`src/rtl/keypad_pkg.sv`:
```
// Shared constants, state encodings and key lookup for the 4x4 keypad scanner.
package keypad_pkg;

  localparam int NUM_ROWS = 4;
  localparam int NUM_COLS = 4;
  localparam int NUM_KEYS = NUM_ROWS * NUM_COLS;

  typedef enum logic [1:0] {
    ST_RELEASED   = 2'd0,
    ST_PRESS_DB   = 2'd1,
    ST_PRESSED    = 2'd2,
    ST_RELEASE_DB = 2'd3
  } db_state_t;

  typedef enum logic [1:0] {
    FR_NONE  = 2'd0,
    FR_ONE   = 2'd1,
    FR_MULTI = 2'd2
  } frame_class_t;

  // Row-major matrix position (row*4+col) to hex code; '*' maps to E, '#' to F.
  function automatic logic [3:0] key_lookup(input logic [3:0] idx);
    logic [3:0] code;
    case (idx)
      4'd0:    code = 4'h1;
      4'd1:    code = 4'h2;
      4'd2:    code = 4'h3;
      4'd3:    code = 4'hA;
      4'd4:    code = 4'h4;
      4'd5:    code = 4'h5;
      4'd6:    code = 4'h6;
      4'd7:    code = 4'hB;
      4'd8:    code = 4'h7;
      4'd9:    code = 4'h8;
      4'd10:   code = 4'h9;
      4'd11:   code = 4'hC;
      4'd12:   code = 4'hE;
      4'd13:   code = 4'h0;
      4'd14:   code = 4'hF;
      default: code = 4'hD;
    endcase
    return code;
  endfunction

endpackage

```
`src/rtl/keypad_scanner_sync2.sv`:
```
// Two-flop synchronizer for the asynchronous keypad column inputs; idles at all-ones.
module sync2
  import keypad_pkg::*;
#(
  parameter int WIDTH = NUM_COLS
) (
  input  logic             clk,
  input  logic             reset,
  input  logic [WIDTH-1:0] d,
  output logic [WIDTH-1:0] q
);

  logic [WIDTH-1:0] meta;

  always_ff @(posedge clk) begin
    if (reset) begin
      meta <= '1;
      q    <= '1;
    end else begin
      meta <= d;
      q    <= meta;
    end
  end

endmodule

```
`src/rtl/keypad_scanner.sv`:
```
// 4x4 keypad scanner: row strobing, whole-frame debounce and a valid/ack key output.
//
// state         | meaning
// ST_RELEASED   | no key down, waiting for a single-key frame
// ST_PRESS_DB   | candidate key seen, counting identical frames
// ST_PRESSED    | key accepted and held
// ST_RELEASE_DB | empty frames seen after a press, counting toward release
module keypad_scanner
  import keypad_pkg::*;
#(
  parameter int SCAN_TICKS     = 1024,
  parameter int DEBOUNCE_SCANS = 8
) (
  input  logic       clk,
  input  logic       reset,
  input  logic [3:0] col,
  output logic [3:0] row,
  output logic [3:0] key_code,
  output logic       key_valid,
  input  logic       key_ack,
  output logic       key_held,
  output logic       overrun
);

  localparam int SW = $clog2(SCAN_TICKS);
  localparam int CW = $clog2(DEBOUNCE_SCANS + 1);
  localparam logic [SW-1:0] SLOT_LAST  = SW'(SCAN_TICKS - 1);
  localparam logic [CW-1:0] CNT_TARGET = CW'(DEBOUNCE_SCANS);
  localparam logic [CW-1:0] CNT_MAX    = {CW{1'b1}};
  localparam bit            SINGLE     = (DEBOUNCE_SCANS <= 1);

  logic [3:0]          col_s;
  logic [SW-1:0]       slot_cnt;
  logic [1:0]          row_idx;
  logic [NUM_KEYS-1:0] frame;
  logic                eval;
  logic                slot_last;

  logic [4:0]          low_cnt;
  logic [3:0]          low_idx;
  frame_class_t        fr_class;

  db_state_t           state, state_n;
  logic [CW-1:0]       cnt, cnt_n, cnt_inc;
  logic [3:0]          cand, cand_n;
  logic                accept;

  sync2 #(.WIDTH(NUM_COLS)) u_sync (
    .clk   (clk),
    .reset (reset),
    .d     (col),
    .q     (col_s)
  );

  assign slot_last = (slot_cnt == SLOT_LAST);
  assign row       = ~(4'b0001 << row_idx);

  // Each row's columns are captured at the end of its slot; the frame is
  // evaluated one cycle after the last row lands.
  always_ff @(posedge clk) begin
    if (reset) begin
      slot_cnt <= '0;
      row_idx  <= '0;
      frame    <= '1;
      eval     <= 1'b0;
    end else begin
      eval <= slot_last && (row_idx == 2'(NUM_ROWS - 1));
      if (slot_last) begin
        slot_cnt                          <= '0;
        row_idx                           <= row_idx + 2'd1;
        frame[{row_idx, 2'b00} +: NUM_COLS] <= col_s;
      end else begin
        slot_cnt <= slot_cnt + SW'(1);
      end
    end
  end

  always_comb begin
    low_cnt = '0;
    low_idx = '0;
    for (int i = 0; i < NUM_KEYS; i++) begin
      if (!frame[i]) begin
        low_cnt = low_cnt + 5'd1;
        low_idx = 4'(i);
      end
    end
    if (low_cnt == 5'd0)      fr_class = FR_NONE;
    else if (low_cnt == 5'd1) fr_class = FR_ONE;
    else                      fr_class = FR_MULTI;
  end

  always_ff @(posedge clk) begin
    if (reset) begin
      state <= ST_RELEASED;
      cnt   <= '0;
      cand  <= '0;
    end else begin
      state <= state_n;
      cnt   <= cnt_n;
      cand  <= cand_n;
    end
  end

  assign cnt_inc = (cnt == CNT_MAX) ? cnt : cnt + CW'(1);

  always_comb begin
    state_n = state;
    cnt_n   = cnt;
    cand_n  = cand;
    accept  = 1'b0;
    if (eval) begin
      if (fr_class == FR_MULTI) begin
        cnt_n = '0;
      end else begin
        case (state)
          ST_RELEASED: begin
            if (fr_class == FR_ONE) begin
              cand_n = low_idx;
              cnt_n  = CW'(1);
              if (SINGLE) begin
                accept  = 1'b1;
                state_n = ST_PRESSED;
                cnt_n   = '0;
              end else begin
                state_n = ST_PRESS_DB;
              end
            end
          end
          ST_PRESS_DB: begin
            if (fr_class == FR_NONE) begin
              state_n = ST_RELEASED;
              cnt_n   = '0;
            end else if (low_idx == cand) begin
              cnt_n = cnt_inc;
              if (cnt_inc >= CNT_TARGET) begin
                accept  = 1'b1;
                state_n = ST_PRESSED;
                cnt_n   = '0;
              end
            end else begin
              cand_n = low_idx;
              cnt_n  = CW'(1);
            end
          end
          ST_PRESSED: begin
            if (fr_class == FR_NONE) begin
              cnt_n   = CW'(1);
              state_n = SINGLE ? ST_RELEASED : ST_RELEASE_DB;
            end
          end
          default: begin
            if (fr_class == FR_ONE) begin
              state_n = ST_PRESSED;
              cnt_n   = '0;
            end else begin
              cnt_n = cnt_inc;
              if (cnt_inc >= CNT_TARGET) begin
                state_n = ST_RELEASED;
                cnt_n   = '0;
              end
            end
          end
        endcase
      end
    end
  end

  assign key_held = (state == ST_PRESSED) || (state == ST_RELEASE_DB);

  // An accept wins over an ack in the same cycle: the new code stays pending.
  always_ff @(posedge clk) begin
    if (reset) begin
      key_code  <= '0;
      key_valid <= 1'b0;
      overrun   <= 1'b0;
    end else if (accept) begin
      key_code  <= key_lookup(cand_n);
      key_valid <= 1'b1;
      if (key_valid && !key_ack) overrun <= 1'b1;
    end else if (key_ack && key_valid) begin
      key_valid <= 1'b0;
    end
  end

endmodule

```
`config.mk`:
```
export PLATFORM = ihp-sg13g2
export DESIGN_NAME = keypad_scanner
export DESIGN_NICKNAME = d
export VERILOG_FILES = /design/src/rtl/keypad_pkg.sv /design/src/rtl/keypad_scanner_sync2.sv /design/src/rtl/keypad_scanner.sv
export SDC_FILE = /design/constraint.sdc
export NUM_CORES = 1
export LEC_CHECK = 0
export ABC_AREA = 1
export BUFFER_PORTS_ARGS = -buffer_cell sg13g2_buf_4
export CAP_MARGIN = 10
export CELL_PAD_IN_SITES_DETAIL_PLACEMENT = 1
export CELL_PAD_IN_SITES_GLOBAL_PLACEMENT = 1
export CORE_ASPECT_RATIO = 1.5
export CORE_MARGIN = 22
export CORE_UTILIZATION = 40
export DETAILED_ROUTE_END_ITERATION = 8
export PLACE_DENSITY_LB_ADDON = 0.1
export SLEW_MARGIN = 20
export SYNTH_ARGS = -nofsm -noshare
export SYNTH_HDL_FRONTEND = slang
export SYNTH_SLANG_ARGS = --single-unit
```
`constraint.sdc`:
```
create_clock -name clk -period 2.7 [get_ports clk]
set_input_delay 0.405 -clock clk [delete_from_list [all_inputs] [get_ports clk]]
set_output_delay 0.405 -clock clk [all_outputs]
set_load 0.01 [all_outputs]
```
`ihp-sg13g2_excerpts/config.mk`:
```
# From ihp-sg13g2/config.mk (excerpt)
# The design's config.mk overrides what is set with ?=.
export DONT_USE_CELLS += \
sg13g2_lgcp_1 \
sg13g2_sighold \
sg13g2_slgcp_1 \
sg13g2_dfrbp_2
export CORE_MARGIN ?= 17.5
export PLACE_DENSITY ?= 0.65
export MIN_ROUTING_LAYER    ?= Metal2
export MAX_ROUTING_LAYER    ?= Metal5
```
`ihp-sg13g2_excerpts/tech.lef`:
```
# From ihp-sg13g2/lef/sg13g2_tech.lef (excerpt)
LAYER Metal2
  TYPE ROUTING ;
  DIRECTION VERTICAL ;
  PITCH 0.48 ;
  WIDTH 0.20 ;
END Metal2
LAYER Metal3
  TYPE ROUTING ;
  DIRECTION HORIZONTAL ;
  PITCH 0.42 ;
  WIDTH 0.20 ;
END Metal3
LAYER Metal4
  TYPE ROUTING ;
  DIRECTION VERTICAL ;
  PITCH 0.48 ;
  WIDTH 0.20 ;
END Metal4
LAYER Metal5
  TYPE ROUTING ;
  DIRECTION HORIZONTAL ;
  PITCH 0.42 ;
  WIDTH 0.20 ;
END Metal5
# From ihp-sg13g2/lef/sg13g2_stdcell.lef (excerpt)
SITE CoreSite
  CLASS CORE ;
  SIZE 0.48 BY 3.78 ;
END CoreSite
```
`ihp-sg13g2_excerpts/setRC.tcl`:
```
# From ihp-sg13g2/setRC.tcl (excerpt)
# kohm/um and pF/um, for estimates until the routed wires are extracted.
set_layer_rc -layer Metal2 -resistance 2.53519E-03 -capacitance 1.69121E-04
set_layer_rc -layer Metal3 -resistance 1.54329E-03 -capacitance 1.82832E-04
set_layer_rc -layer Metal4 -resistance 6.31424E-04 -capacitance 1.66454E-04
set_layer_rc -layer Metal5 -resistance 6.84051E-04 -capacitance 8.57431E-05
set_wire_rc -signal -resistance 2.07259E-03 -capacitance 1.73072E-04
set_wire_rc -clock -resistance 2.48603E-03 -capacitance 1.44812E-04
```
`ihp-sg13g2_excerpts/cells.lib`:
```
/* An excerpt, not the whole library; the values are those that the flow read. Cells: for some kinds
   of gate, the type with the most instances after synthesis (run 1). It also covers part of the
   worst setup path after synthesis (run 1). Some of that path's arcs have their delay table, with
   only the index points near the path's slews and loads. Everything else is left out. */
/* ihp-sg13g2/lib/sg13g2_stdcell_typ_1p20V_25C.lib */
library (sg13g2_stdcell_typ_1p20V_25C) {
  delay_model : table_lookup;
  capacitive_load_unit (1,pf);
  leakage_power_unit : "1pW";
  time_unit : "1ns";
  voltage_unit : "1V";
  nom_temperature : 25;
  nom_voltage : 1.2;
  operating_conditions (sg13g2_stdcell_typ_1p20V_25C) {
    process : 1;
    temperature : 25;
    voltage : 1.2;
  }
  lu_table_template (TIMING_DELAY_7x7ds1) {
    variable_1 : input_net_transition;
    variable_2 : total_output_net_capacitance;
  }
  cell (sg13g2_a21oi_2) {
    area : 14.5152;
    pin (Y) {
      direction : "output";
      function : "!((A1*A2)+B1)";
      timing () {
        related_pin : "A1";
        timing_sense : negative_unate;
        timing_type : combinational;
        cell_rise (TIMING_DELAY_7x7ds1) {
          index_1 ("0.0186, 0.0966");
          index_2 ("0.001, 0.0468, 0.078");
          values ( \
            "0.0426892, 0.17852, 0.269002", \
            "0.0672979, 0.210893, 0.301835" \
          );
        }
      }
    }
    pin (A1) {
      direction : "input";
      capacitance : 0.00581304;
    }
    pin (A2) {
      direction : "input";
      capacitance : 0.00608028;
    }
    pin (B1) {
      direction : "input";
      capacitance : 0.00564011;
    }
  }
  cell (sg13g2_dfrbpq_1) {
    area : 48.9888;
    cell_leakage_power : 510.516;
    pin (Q) {
      direction : "output";
      function : "IQ";
      timing () {
        related_pin : "CLK";
        timing_sense : non_unate;
        timing_type : rising_edge;
        cell_rise (TIMING_DELAY_7x7ds1) {
          index_1 ("0.0186, 0.0966");
          index_2 ("0.001, 0.0234");
          values ( \
            "0.156312, 0.221556", \
            "0.193883, 0.259702" \
          );
        }
      }
    }
    pin (CLK) {
      direction : "input";
      capacitance : 0.00276968;
    }
    pin (D) {
      direction : "input";
      capacitance : 0.00141962;
    }
    pin (RESET_B) {
      direction : "input";
      capacitance : 0.00508666;
    }
    ff (IQ,IQN) {
      clear : "RESET_B'";
      clocked_on : "CLK";
      next_state : "D";
    }
  }
  cell (sg13g2_inv_1) {
    area : 5.4432;
    cell_leakage_power : 63.0032;
    pin (Y) {
      direction : "output";
      function : "!(A)";
    }
    pin (A) {
      direction : "input";
      capacitance : 0.00286745;
    }
  }
  cell (sg13g2_inv_2) {
    area : 7.2576;
    pin (Y) {
      direction : "output";
      function : "!(A)";
      timing () {
        related_pin : "A";
        timing_sense : negative_unate;
        timing_type : combinational;
        cell_rise (TIMING_DELAY_7x7ds1) {
          index_1 ("0.0186, 0.0966, 0.174");
          index_2 ("0.001, 0.0468");
          values ( \
            "0.0178818, 0.0843021", \
            "0.0336635, 0.126716", \
            "0.0413265, 0.160105" \
          );
        }
      }
    }
    pin (A) {
      direction : "input";
      capacitance : 0.00567488;
    }
  }
  cell (sg13g2_nand2_1) {
    area : 7.2576;
    cell_leakage_power : 81.2456;
    pin (Y) {
      direction : "output";
      function : "!(A*B)";
      timing () {
        related_pin : "A";
        timing_sense : negative_unate;
        timing_type : combinational;
        cell_rise (TIMING_DELAY_7x7ds1) {
          index_1 ("0.0186, 0.0966, 0.174");
          index_2 ("0.001, 0.0234");
          values ( \
            "0.022718, 0.0868603", \
            "0.0437056, 0.129513", \
            "0.0541793, 0.163308" \
          );
        }
      }
    }
    pin (A) {
      direction : "input";
      capacitance : 0.00288593;
    }
    pin (B) {
      direction : "input";
      capacitance : 0.00297812;
    }
  }
  cell (sg13g2_nand2_2) {
    area : 10.8864;
    pin (Y) {
      direction : "output";
      function : "!(A*B)";
      timing () {
        related_pin : "A";
        timing_sense : negative_unate;
        timing_type : combinational;
        cell_rise (TIMING_DELAY_7x7ds1) {
          index_1 ("0.0186, 0.0966, 0.174");
          index_2 ("0.001, 0.0468");
          values ( \
            "0.0204448, 0.0866931", \
            "0.0389719, 0.129352", \
            "0.0479238, 0.162963" \
          );
        }
      }
      timing () {
        related_pin : "B";
        timing_sense : negative_unate;
        timing_type : combinational;
        cell_fall (TIMING_DELAY_7x7ds1) {
          index_1 ("0.0186, 0.0966");
          index_2 ("0.001, 0.0468, 0.078");
          values ( \
            "0.0335398, 0.133185, 0.199677", \
            "0.0573555, 0.170153, 0.237361" \
          );
        }
      }
    }
    pin (A) {
      direction : "input";
      capacitance : 0.00559162;
    }
    pin (B) {
      direction : "input";
      capacitance : 0.00571313;
    }
  }
  cell (sg13g2_nor2_2) {
    area : 10.8864;
    pin (Y) {
      direction : "output";
      function : "!(A+B)";
      timing () {
        related_pin : "B";
        timing_sense : negative_unate;
        timing_type : combinational;
        cell_rise (TIMING_DELAY_7x7ds1) {
          index_1 ("0.0186, 0.0966, 0.174, 0.3294");
          index_2 ("0.001, 0.0234");
          values ( \
            "0.0310609, 0.0993172", \
            "0.0515849, 0.133242", \
            "0.062146, 0.161613", \
            "0.0767924, 0.204997" \
          );
        }
      }
    }
    pin (A) {
      direction : "input";
      capacitance : 0.00580332;
    }
    pin (B) {
      direction : "input";
      capacitance : 0.00560432;
    }
  }
}
```
## After elaboration in Yosys (flattened, before gate mapping)

Memory sizes are Yosys's and may differ from the RTL's. A register that Yosys moved wholly into a read port is not among the register bits.
Cells that the tools add are included.

| word-level totals | value |
|---|---|
| register bits after elaboration | 49 |
| memory bits (read-only) | 64 |
| input port bits | 7 |
| output and inout port bits | 11 |
| word-level logic and storage cells | 132 |
| memories kept | 1 |

| operators by class | value |
|---|---|
| add/subtract/negate cells | 19 |
| $lt $le $gt $ge | 1 |
| equal/unequal tests | 16 |
| shift-type cells | 3 |
| muxes and demuxes | 65 |
| bitwise operators | 2 |
| reductions and logical operators | 14 |

Memories:

| name | words | width | read ports | clocked after Yosys merged registers in | write ports | RTL line | text |
|---|---|---|---|---|---|---|---|
| (name not given) | 16 | 4 | 1 | 1 | 0 | keypad_pkg.sv:24 | `case (idx)` |

Operator list:

| cell | number |
|---|---|
| 2-to-1 mux 4 bit | 27 |
| adder 5 x 1 -> 5 bit, second input constant | 15 |
| 2-to-1 mux 5 bit | 15 |
| 2-to-1 mux 2 bit | 9 |
| bitwise mux 16 bit | 1 |
| variable shift 4 x 6 -> 16 bit, first input constant | 1 |
| variable part select 4 x 6 -> 16 bit | 1 |
| != test 3 bit, second input constant | 4 |
| one-hot mux 4 bit (3 select lines) | 1 |
| adder 10 x 1 -> 10 bit, second input constant | 1 |
| == test 10 bit, second input constant | 1 |
| 2-to-1 mux 1 bit | 10 |
| == test 2 bit, second input constant | 4 |
| one-hot mux 4 bit (2 select lines) | 1 |
| AND reduction 7 bit | 1 |
| negator 4 -> 6 bit | 1 |
| one-hot mux 2 bit (3 select lines) | 1 |
| == test 5 x 1 -> 1 bit, second input constant | 1 |
| zero test 5 bit | 1 |
| adder 4 x 1 -> 4 bit, second input constant | 1 |
| == test 2 x 1 -> 1 bit, second input constant | 2 |
| == test 4 bit | 1 |
| == test 4 bit, second input constant | 1 |
| >= comparator 4 bit, second input constant | 1 |
| 14 further kinds | 18 |

## Logic depth before layout (Yosys ltp)

Gate-level depths: netlist (run 1).

| depth | value |
|---|---|
| depth in word-level cells | 40 |
| mapped depth | 37 |
| mapped depth without buffers | 37 |

## Modules after synthesis

A second synthesis (run 1) with hierarchy kept.

| second synthesis, totals | value |
|---|---|
| cell total of the unflattened synthesis | 423 |
| area, all modules | 5,642.8 um^2 |

By module, submodules not included:

| module | times used | cells an instance | area an instance (um^2) | seq. area each (um^2) |
|---|---|---|---|---|
| keypad_scanner | 1 | 397 | 5,120.2 | 2,155.5 |
| sync2 | 1 | 26 | 522.5 | 391.9 |

## Worst setup path after synthesis (run 1)

Ideal clock, no wire load.

| timing | value |
|---|---|
| path type | flip-flop to flip-flop |
| start point | register frame[1] |
| end point | register key_code[2] |
| library setup time | 0.123 ns |
| arrival | 2.438 ns |
| required time | 2.577 ns |
| path slack | 0.140 ns |
| cell stages (with the launch flop) | 35 |
| buffers on the path | 0 |
| period minus slack after synthesis | 2.560 ns |
| cells stage by stage | dfrbpq_1 > inv_2 > nand2_2 > nand2_1 > nand2_1 > nand3_1 > nand2_2 > nand2_2 > nand3_1 > nand3_1 > nand2_2 > nand2_2 > nand3_1 > nand3_1 > nand2_1 > nand2_1 > nand2_1 > nand2_2 > nand2_2 > nand2_2 > nand3_1 > nand2_2 > nand2_2 > nand2_2 > inv_2 > nand3_1 > nor2_2 > nand3_1 > a21oi_1 > inv_2 > nand2_2 > nand2_1 > nand2_1 > nand2_2 > a21oi_2 |

| on the way | value |
|---|---|
| cells in the longest elaborated chain, start to end | 37 |
| elaborated cells between the ends (all ways) | 63 |
| classes of those cells | add/sub: 14; eq/ne: 4; mux: 43; reduce/logical: 2 |

Ends and longest elaborated chain:

| what | RTL line | text |
|---|---|---|
| start, declared | keypad_scanner.sv:35 | `logic [NUM_KEYS-1:0] frame;` |
| start signal, assigned by index | keypad_scanner.sv:71 | `frame[{row_idx, 2'b00} +: NUM_COLS] <= col_s;` |
| 2-to-1 mux 5 bit | keypad_scanner.sv:82 | `if (!frame[i]) begin` |
| adder 5 x 1 -> 5 bit | keypad_scanner.sv:83 | `low_cnt = low_cnt + 5'd1;` |
| 2-to-1 mux 5 bit | keypad_scanner.sv:82 |  |
| adder 5 x 1 -> 5 bit | keypad_scanner.sv:83 |  |
| 2-to-1 mux 5 bit | keypad_scanner.sv:82 |  |
| adder 5 x 1 -> 5 bit | keypad_scanner.sv:83 |  |
| 2-to-1 mux 5 bit | keypad_scanner.sv:82 |  |
| adder 5 x 1 -> 5 bit | keypad_scanner.sv:83 |  |
| (+21 left out) | n/a |  |
| == test 5 x 1 -> 1 bit | keypad_scanner.sv:88 | `else if (low_cnt == 5'd1) fr_class = FR_ONE;` |
| 2-to-1 mux 2 bit | keypad_scanner.sv:88 |  |
| 2-to-1 mux 2 bit | keypad_scanner.sv:87 | `if (low_cnt == 5'd0) fr_class = FR_NONE;` |
| == test 2 x 1 -> 1 bit or zero test 2 bit (tied branches) | keypad_scanner.sv:117, keypad_scanner.sv:130 |  |
| 2-to-1 mux 4 bit, or another cell as far along | keypad_scanner.sv:117 | `if (fr_class == FR_ONE) begin` |
| one-hot mux 4 bit (2 select lines) or 2-to-1 mux 1 bit (tied branches) | keypad_scanner.sv:115 | `case (state)` |
| 2-to-1 mux 4 bit or 2-to-1 mux 1 bit (tied branches) | keypad_scanner.sv:112 | `if (fr_class == FR_MULTI) begin` |
| 2-to-1 mux 4 bit or 2-to-1 mux 1 bit (tied branches) | keypad_scanner.sv:111 | `if (eval) begin` |
| end, declared | keypad_scanner.sv:18 | `output logic [3:0] key_code,` |

Several ways; a longest one is shown, not always the timed one.
A chain may end at the register's enable or synchronous reset.

## Final worst setup path (run 1)

| timing | value |
|---|---|
| start point | register frame[0] |
| end point | register key_code[0] |

| on the way | value |
|---|---|
| cells in the longest elaborated chain, start to end | 39 |
| elaborated cells between the ends (all ways) | 47 |
| classes of those cells | add/sub: 15; eq/ne: 3; mux: 27; reduce/logical: 2 |

Ends and longest elaborated chain:

| what | RTL line |
|---|---|
| 2-to-1 mux 1 bit * | keypad_scanner.sv:82 |
| adder 5 x 1 -> 5 bit | keypad_scanner.sv:83 |
| 2-to-1 mux 5 bit * | keypad_scanner.sv:82 |
| adder 5 x 1 -> 5 bit | keypad_scanner.sv:83 |
| 2-to-1 mux 5 bit * | keypad_scanner.sv:82 |
| adder 5 x 1 -> 5 bit | keypad_scanner.sv:83 |
| 2-to-1 mux 5 bit * | keypad_scanner.sv:82 |
| adder 5 x 1 -> 5 bit | keypad_scanner.sv:83 |
| (+23 left out) | n/a |
| == test 5 x 1 -> 1 bit | keypad_scanner.sv:88 |
| 2-to-1 mux 2 bit | keypad_scanner.sv:88 |
| 2-to-1 mux 2 bit * | keypad_scanner.sv:87 |
| == test 2 x 1 -> 1 bit or zero test 2 bit (tied branches) | keypad_scanner.sv:117, keypad_scanner.sv:130 |
| 2-to-1 mux 4 bit, or another cell as far along | keypad_scanner.sv:117 |
| one-hot mux 4 bit (2 select lines) or 2-to-1 mux 1 bit (tied branches) | keypad_scanner.sv:115 |
| 2-to-1 mux 4 bit or 2-to-1 mux 1 bit (tied branches) | keypad_scanner.sv:112 |
| 2-to-1 mux 4 bit or 2-to-1 mux 1 bit (tied branches) | keypad_scanner.sv:111 |

Every way passes the cells marked *; elsewhere a longest branch is shown, timed or not.

## Use of the excerpt's cells after synthesis (run 1)

Instances and area:

| library cell | number | area of all instances (um^2) |
|---|---|---|
| nand2_1 | 66 | 479.0 |
| dfrbpq_1 | 52 | 2,547.4 |
| inv_1 | 48 | 261.3 |
| nand2_2 | 17 | 185.1 |
| inv_2 | 6 | 43.5 |
| nor2_2 | 5 | 54.4 |
| a21oi_2 | 3 | 43.5 |
| types not in the excerpt (18) | 218 | 1,983.1 |
| total | 415 | 5,597.4 |

## Worst setup path after synthesis (run 1), arc by arc

Ideal clock, no wire load.

| start of the path | value |
|---|---|
| path type | flip-flop to flip-flop |
| launch clock arrival | 0.0000 ns |

Arcs:

| library cell | arc | transitions | slew at the input (ns) | load capacitance (pF) | cell delay (ns) | output arrival (ns) |
|---|---|---|---|---|---|---|
| dfrbpq_1 | CLK to Q | rise to rise | 0.0000 | 0.0123 | 0.1803 | 0.1803 |
| inv_2 | A to Y | rise to fall | 0.0607 | 0.0117 | 0.0427 | 0.2230 |
| nand2_2 | B to Y | fall to rise | 0.0310 | 0.0088 | 0.0401 | 0.2631 |
| nand2_1 | A to Y | rise to fall | 0.0333 | 0.0028 | 0.0425 | 0.3056 |
| nand2_1 | A to Y | fall to rise | 0.0326 | 0.0058 | 0.0412 | 0.3468 |
| nand3_1 | A to Y | rise to fall | 0.0407 | 0.0113 | 0.1152 | 0.4620 |
| nand2_2 | B to Y | fall to rise | 0.1177 | 0.0086 | 0.0672 | 0.5292 |
| nand2_2 | A to Y | rise to fall | 0.0489 | 0.0115 | 0.0609 | 0.5901 |
| nand3_1 | A to Y | fall to rise | 0.0512 | 0.0058 | 0.0510 | 0.6411 |
| nand3_1 | A to Y | rise to fall | 0.0515 | 0.0113 | 0.1194 | 0.7606 |
| nand2_2 | B to Y | fall to rise | 0.1190 | 0.0086 | 0.0675 | 0.8281 |
| nand2_2 | A to Y | rise to fall | 0.0491 | 0.0085 | 0.0538 | 0.8819 |
| (+11 left out) | n/a | n/a | n/a | n/a | n/a | n/a |
| nand2_2 | A to Y | rise to fall | 0.0397 | 0.0084 | 0.0506 | 1.6136 |
| inv_2 | A to Y | fall to rise | 0.0409 | 0.0124 | 0.0408 | 1.6544 |
| nand3_1 | C to Y | rise to fall | 0.0364 | 0.0141 | 0.1429 | 1.7973 |
| nor2_2 | B to Y | fall to rise | 0.1413 | 0.0124 | 0.1046 | 1.9019 |
| nand3_1 | B to Y | rise to fall | 0.0882 | 0.0059 | 0.1076 | 2.0095 |
| a21oi_1 | A1 to Y | fall to rise | 0.0792 | 0.0119 | 0.1334 | 2.1429 |
| inv_2 | A to Y | rise to fall | 0.1248 | 0.0139 | 0.0633 | 2.2062 |
| nand2_2 | A to Y | fall to rise | 0.0449 | 0.0090 | 0.0396 | 2.2458 |
| nand2_1 | A to Y | rise to fall | 0.0462 | 0.0028 | 0.0465 | 2.2924 |
| nand2_1 | A to Y | fall to rise | 0.0341 | 0.0060 | 0.0420 | 2.3344 |
| nand2_2 | B to Y | rise to fall | 0.0493 | 0.0059 | 0.0540 | 2.3884 |
| a21oi_2 | A1 to Y | fall to rise | 0.0357 | 0.0014 | 0.0493 | 2.4378 |

| at the end point | value |
|---|---|
| arrival | 2.4378 ns |
| required time | 2.5774 ns |
| path slack | 0.1396 ns |

==> results.sh, run 1 <==
export IMPL_synth_comb_area_leader="simple AND/OR/NAND/NOR gates"
export IMPL_htreeDepth=3
export IMPL_slew_violations=0
export IMPL_clk_pin_slew_worst_paths_ns=0.03
export IMPL_clock_sinks=52
export IMPL_tns_ns=-2.11
export IMPL_hold_buffers=0
export IMPL_global_route_peak_usage_layer="Metal2"
export IMPL_overflow=0
export IMPL_grt_max_degree=9
export IMPL_critPathSlowestCell="nor4_1"
export IMPL_slowest_delay_ns=0.22
export IMPL_ys_seq_area_frac=0.455
export IMPL_finalHoldViolCount=0
export IMPL_die_h_um=189
export IMPL_rsz0062_at_grt="yes"
export IMPL_fmax_ghz=0.340
export IMPL_grt_util_all_layers=0.0612
export IMPL_synth_compound_gate_area_share=0.128
export IMPL_worst_slew_pin_slew_ns=0.396
export IMPL_antenna_found_initial=0
export IMPL_tritoncts="done"
export IMPL_crit_arrival_ns=3.00
export IMPL_fin_ws_ns=-0.242
export IMPL_netlist_top_cells_area="dfrbpq_1 46%, nand2_1 8.6%, nand3_1 7.5%"
export IMPL_drt_iter0_drc=168
export IMPL_root_buffer="buf_8"
export IMPL_area_growth_pct=29.3
export IMPL_end_kind="flip-flop"
export IMPL_timing_hold_ws_ns=0.266
export IMPL_period_minus_slack_ns=2.94
export IMPL_max_cap_violations=0
export IMPL_drv_fanout=0
export IMPL_grt_pass1_wl_um=18700
export IMPL_dpl_cell_count=530
export IMPL_synth_xor_area_share=0.0233
export IMPL_wirelength_um=11600
export IMPL_use_metal2=0.189
export IMPL_die_area_mm2=0.0266
export IMPL_status="finished, violations left"
export IMPL_synthMuxAreaShare=0
export IMPL_synth_area_leader_cell="dfrbpq_1"
export IMPL_ys_ff_latch=52
export IMPL_syn_avg_cell_area_um2=13.5
export IMPL_syn_area_mm2=0.00560
export IMPL_synthCells=415
export IMPL_core_area_mm2=0.0139
export IMPL_rows=38
export IMPL_initial_core_util=0.404
export IMPL_nets=585
export IMPL_p_leak_nw=384
export IMPL_num_vias=3018
export IMPL_path_max_fanout=4
export IMPL_yosys_area_share_simple=0.333
export IMPL_drc=0
export IMPL_clk_latency_ns=0.18
export IMPL_ir_worst_vdd_v=0.00307
export IMPL_hp_class="reg -> reg"
export IMPL_drive_gt1_frac=0.176
export IMPL_cp_required_ns=2.76
export IMPL_synth_cell_types=25
export IMPL_setup_viol=14
export IMPL_metal4_usage=0.00192
export IMPL_drt_pass1_iter_count=4
export IMPL_synth_warnings=1
export IMPL_via_per_inst=5.20
export IMPL_diodes=0
export IMPL_taps=0
export IMPL_num_io_pins=18
export IMPL_crit_path_frequent_cell="buf_1"
export IMPL_cts_buffers=9
export IMPL_ys_flop_type="dfrbpq_1"
export IMPL_io_buffers=17
export IMPL_period_share=1.09
export IMPL_start_kind="flip-flop"
export IMPL_gp_congestion=0.479
export IMPL_cellPowerDensity_mw_per_mm2=205
export IMPL_power_total_mw=1.49
export IMPL_yosysTopAreaCellShare=0.455
export IMPL_dp_hpwl_um=8750
export IMPL_yosysMostFrequentCell="nand2_1"
export IMPL_finClkSkew_ns=0.00385
export IMPL_use_metal3=0.0690
export IMPL_wire_per_inst_um=20.0
export IMPL_grt_pass1_vias=3083
export IMPL_cts_buffer_depth=2
export IMPL_dieWidth_um=141
export IMPL_relSlewSlack=0.842
export IMPL_drtAntennaViolNets=0
export IMPL_violations="setup timing"
export IMPL_synthTopCellsByCount="66 x nand2_1, 52 x dfrbpq_1, 48 x inv_1"
export IMPL_worst_setup_path_type="reg -> reg"
export IMPL_layoutNonFillerInstCount=580
cell type report:
class | instances | area, µm²
Multi-Input combinational cell | 304 | 2830
Clock inverter | 4 | 21.8
Clock buffer | 9 | 212
Sequential cell | 52 | 2550
Fill cell | 1056 | 6620
Timing Repair Buffer | 105 | 927
Tie cell | 52 | 377
Inverter | 54 | 316
report_power, final:
part	switching [mW]	internal [mW]	total, mW
Clock	0.195	0.250	0.445
Sequential	0.00326	1.01	1.01
Combinational	0.0208	0.0104	0.0313
worst paths after layout:
kind	start	endpoint	slack, ns	cells past startpoint
worst max-delay path	frame[0]	key_code[0]	-0.24	29
worst min register to register	u_sync.meta[3]	u_sync.q[3]	0.27	1
worst max register to register	frame[0]	key_code[0]	-0.24	29
worst min-delay path	u_sync.meta[3]	u_sync.q[3]	0.27	1
cell usage in the layout (no fill, tap or decap), types with 12 or more instances in the layout:
cell type,n
buf_1,81
tiehi,52
dfrbpq_1,50
inv_1,48
nand3_1,46
nand2_1,43
nand2_2,40
a21oi_1,35
nor2_1,34
o21ai_1,34
buf_4,17
nand2b_1,14
nor3_1,12
logic make-up (layout without fill, tap and decap cells):
kind of cell,Yosys count,after routing
AND/OR/NAND/NOR,218,218
AO/OA/AOI/OAI,77,77
buffers and inverters,58,172
flip-flops,52,52
XOR/XNOR,9,9
other,1,52
registers in the layout (all words and copies together), names as in the netlist:
register / cells
u_sync.q: 4
cnt: 3
u_sync.meta: 4
state: 2
slot_cnt: 10
eval: 1
overrun: 1
key_code: 4
row_idx: 2
key_valid: 1
cand: 4
frame: 16
through the flow:
| stage | worst slack, ns | utilization | area, µm² |
|---|---|---|---|
| 6_report | -0.242 | 0.522 | 7240 |
| 3_3_place_gp | -0.192 | 0.474 | 6580 |
| 5_1_grt | -0.604 | 0.522 | 7240 |
| 2_1_floorplan | 0.140 | - | 5970 |
| 4_1_cts | -0.141 | 0.507 | 7030 |
| 3_5_place_dp | -0.285 | 0.474 | 6580 |
metal layers:
metal | share of wire | wire [µm] | up-vias
Metal2 | 0.67 | 7810 | 1299
Metal3 | 0.31 | 3580 | 31
Metal1 | - | - | 1688
Metal4 | 0.020 | 230 | 0
Metal5 | 0 | 0 | -
what timing repair did:
item,in CTS,in global routing
setup buffers,20,21
resized for setup,24,17
pin swaps,32,30
endpoints found under the setup margin,14,15
worst max-delay path: cells and delay by family, from the launching register on:
family	cells	cell delay (ns)
DFF	1	0.20
and+or+nand+nor	13	1.44
xor gates and xnor gates	1	0.18
AOI/OAI and AO/OA	3	0.26
buffers and inverters	12	0.75
(Power assumes the default switching activity.)
==> inputs of run 2 (changes only) <==
- CELL_PAD_IN_SITES_DETAIL_PLACEMENT: 1 -> not set
- CELL_PAD_IN_SITES_GLOBAL_PLACEMENT: 1 -> not set
- PLACE_DENSITY_LB_ADDON: 0.1 -> not set
- TNS_END_PERCENT: not set -> 20
==> results.sh, run 2 (same netlist as run 1, synthesis figures left out) <==
export IMPL_pre_cts_slack_ns=-0.155
export IMPL_gp_congestion=0.484
export IMPL_initial_core_util=0.404
export IMPL_nFillCells=855
export IMPL_period_share=1.08
export IMPL_whs_path_depth=1
export IMPL_num_io_pins=18
export IMPL_worst_slew_pin_slew_ns=0.440
export IMPL_crit_path_frequent_cell="nand2_2"
export IMPL_rrSetupSlack_ns=-0.21
export IMPL_status="finished, violations left"
export IMPL_p_leak_nw=452
export IMPL_rsz0062_at_grt="yes"
export IMPL_fmax_ghz=0.344
export IMPL_wirelength_um=9520
export IMPL_path_max_fanout=4
export IMPL_wire_per_inst_um=16.8
export IMPL_diodes=0
export IMPL_fin_ws_ns=-0.211
export IMPL_startpoint="frame[1]"
export IMPL_htreeDepth=3
export IMPL_end_kind="flip-flop"
export IMPL_drc=0
export IMPL_worst_setup_path_type="reg -> reg"
export IMPL_finClkSkew_ns=0.00514
export IMPL_cts_buffer_depth=2
export IMPL_antenna_found_initial=0
export IMPL_io_buffers=17
export IMPL_layout_common_cells="66 x buf_1, 52 x tiehi, 50 x inv_1, 50 x dfrbpq_1, 48 x nand2_1"
export IMPL_tritoncts="done"
export IMPL_ir_worst_vdd_v=0.00432
export IMPL_swShare=0.140
export IMPL_p_comb_frac=0.020
export IMPL_core_area_mm2=0.0139
export IMPL_cp_num_buf_inv=3
export IMPL_grt_pass1_wl_um=15700
export IMPL_layout_commonest_cell="buf_1"
export IMPL_reg_top3="frame: 16 flops, slot_cnt: 10 flops"
export IMPL_taps=0
export IMPL_grt_util_all_layers=0.0511
export IMPL_die_h_um=189
export IMPL_r2r_cells=33
export IMPL_global_route_peak_usage_layer="Metal2"
export IMPL_largest_register="frame"
export IMPL_drtAntennaViolNets=0
export IMPL_hp_class="reg -> reg"
export IMPL_setup_viol=15
export IMPL_grt_pass1_vias=2733
export IMPL_overflow=0
export IMPL_metal4_usage=0.000870
export IMPL_dieWidth_um=141
export IMPL_drt_iter0_drc=111
export IMPL_largest_reg_flops=16
export IMPL_dp_hpwl_um=7410
export IMPL_slowest_delay_ns=0.20
export IMPL_area_growth_pct=26.3
export IMPL_violations="setup timing"
export IMPL_grt_max_degree=9
export IMPL_timing_hold_ws_ns=0.265
export IMPL_nets=570
export IMPL_finalHoldViolCount=0
export IMPL_use_metal2=0.152
export IMPL_cts_buffers=9
export IMPL_setup_worst_path_end="key_code[2]"
export IMPL_p_clk_frac=0.295
export IMPL_via_per_inst=5.09
export IMPL_num_vias=2874
export IMPL_cellPowerDensity_mw_per_mm2=208
export IMPL_drive_gt1_frac=0.161
export IMPL_cp_required_ns=2.75
export IMPL_relSlewSlack=0.825
export IMPL_period_minus_slack_ns=2.91
export IMPL_drt_pass1_iter_count=4
export IMPL_max_cap_violations=0
export IMPL_clk_pin_slew_worst_paths_ns=0.03
export IMPL_share_seq_of_total_power=0.685
export IMPL_slew_violations=0
export IMPL_clk_latency_ns=0.18
export IMPL_reg2reg_from="frame[1]"
export IMPL_die_area_mm2=0.0266
export IMPL_r2r_end="key_code[2]"
export IMPL_rows=38
export IMPL_drv_fanout=0
export IMPL_use_metal3=0.0629
export IMPL_critPathSlowestCell="dfrbpq_2"
export IMPL_root_buffer="buf_8"
export IMPL_crit_arrival_ns=2.96
export IMPL_start_kind="flip-flop"
export IMPL_internal_power_mw=1.27
export IMPL_clock_sinks=52
export IMPL_path_depth=33
export IMPL_p_sw_uw=207
export IMPL_crit_family="simple AND/OR/NAND/NOR gates"
-- run 2: changes by cell type in the layout (fill, tap and decap cells not counted), sizes merged --
cell	change
buf	-15
-- run 2: area by class of cell --
| class | count | area (µm²) | area share |
|---|---|---|---|
| multi-input cells | 304 | 2790 | 0.395 |
| flip-flops and latches | 52 | 2550 | 0.361 |
| repair buffers | 90 | 804 | 0.114 |
| tie cells | 52 | 377 | 0.0534 |
| inverters | 54 | 308 | 0.0436 |
| clock buffers | 9 | 212 | 0.0300 |
| clock inverters | 4 | 21.8 | 0.00308 |
-- run 2: routing by layer --
layer   wire, µm  share of wire  vias up
Metal5         0              0        -
Metal4       317          0.033        0
Metal3      3340           0.35       60
Metal2      5860           0.62     1166
Metal1         -              -     1648
-- run 2: worst min-delay path by stage --
| stage | start | to | slack [ns] |
|---|---|---|---|
| final | u_sync.meta[0] | u_sync.q[0] | 0.26 |
| after global routing | u_sync.meta[0] | u_sync.q[0] | 0.28 |
| after CTS | u_sync.meta[0] | u_sync.q[0] | 0.26 |
| after detailed placement | u_sync.meta[0] | u_sync.q[0] | 0.26 |
| after global placement | u_sync.meta[2] | u_sync.q[2] | 0.26 |
| after floorplan | slot_cnt[0] | slot_cnt[0] | 0.25 |
-- run 2: power groups by stage --
stage	Sequential, mW	Clock, mW	Combinational, mW
floorplan	1.02	0	0.0202
global placement	1.02	0	0.0286
detailed placement	1.02	0	0.0290
CTS	1.01	0.449	0.0291
global route	1.01	0.474	0.0346
finish	1.01	0.434	0.0300
-- run 2: timing repair --
action                                 4_1_cts  5_1_grt
pin swaps                                   31       16
setup endpoints to repair                   12       15
setup buffers                               20        4
endpoints found under the hold margin        0        0
gates resized for setup                     20        9
hold buffers                                 0        0
gates cloned                                 0        0
-- run 2: stage by stage --
step / setup TNS [ns] / cell area [µm²] / total power, mW / cells / util
2_1_floorplan: 0 / 5970 / 1.04 / 466 / -
3_3_place_gp: -0.342 / 6580 / 1.05 / 531 / 0.475
3_5_place_dp: -0.973 / 6580 / 1.05 / 531 / 0.475
4_1_cts: -0.436 / 7030 / 1.49 / 564 / 0.507
5_1_grt: -6.51 / 7070 / 1.52 / 565 / 0.510
6_report: -1.64 / 7070 / 1.47 / 565 / 0.510
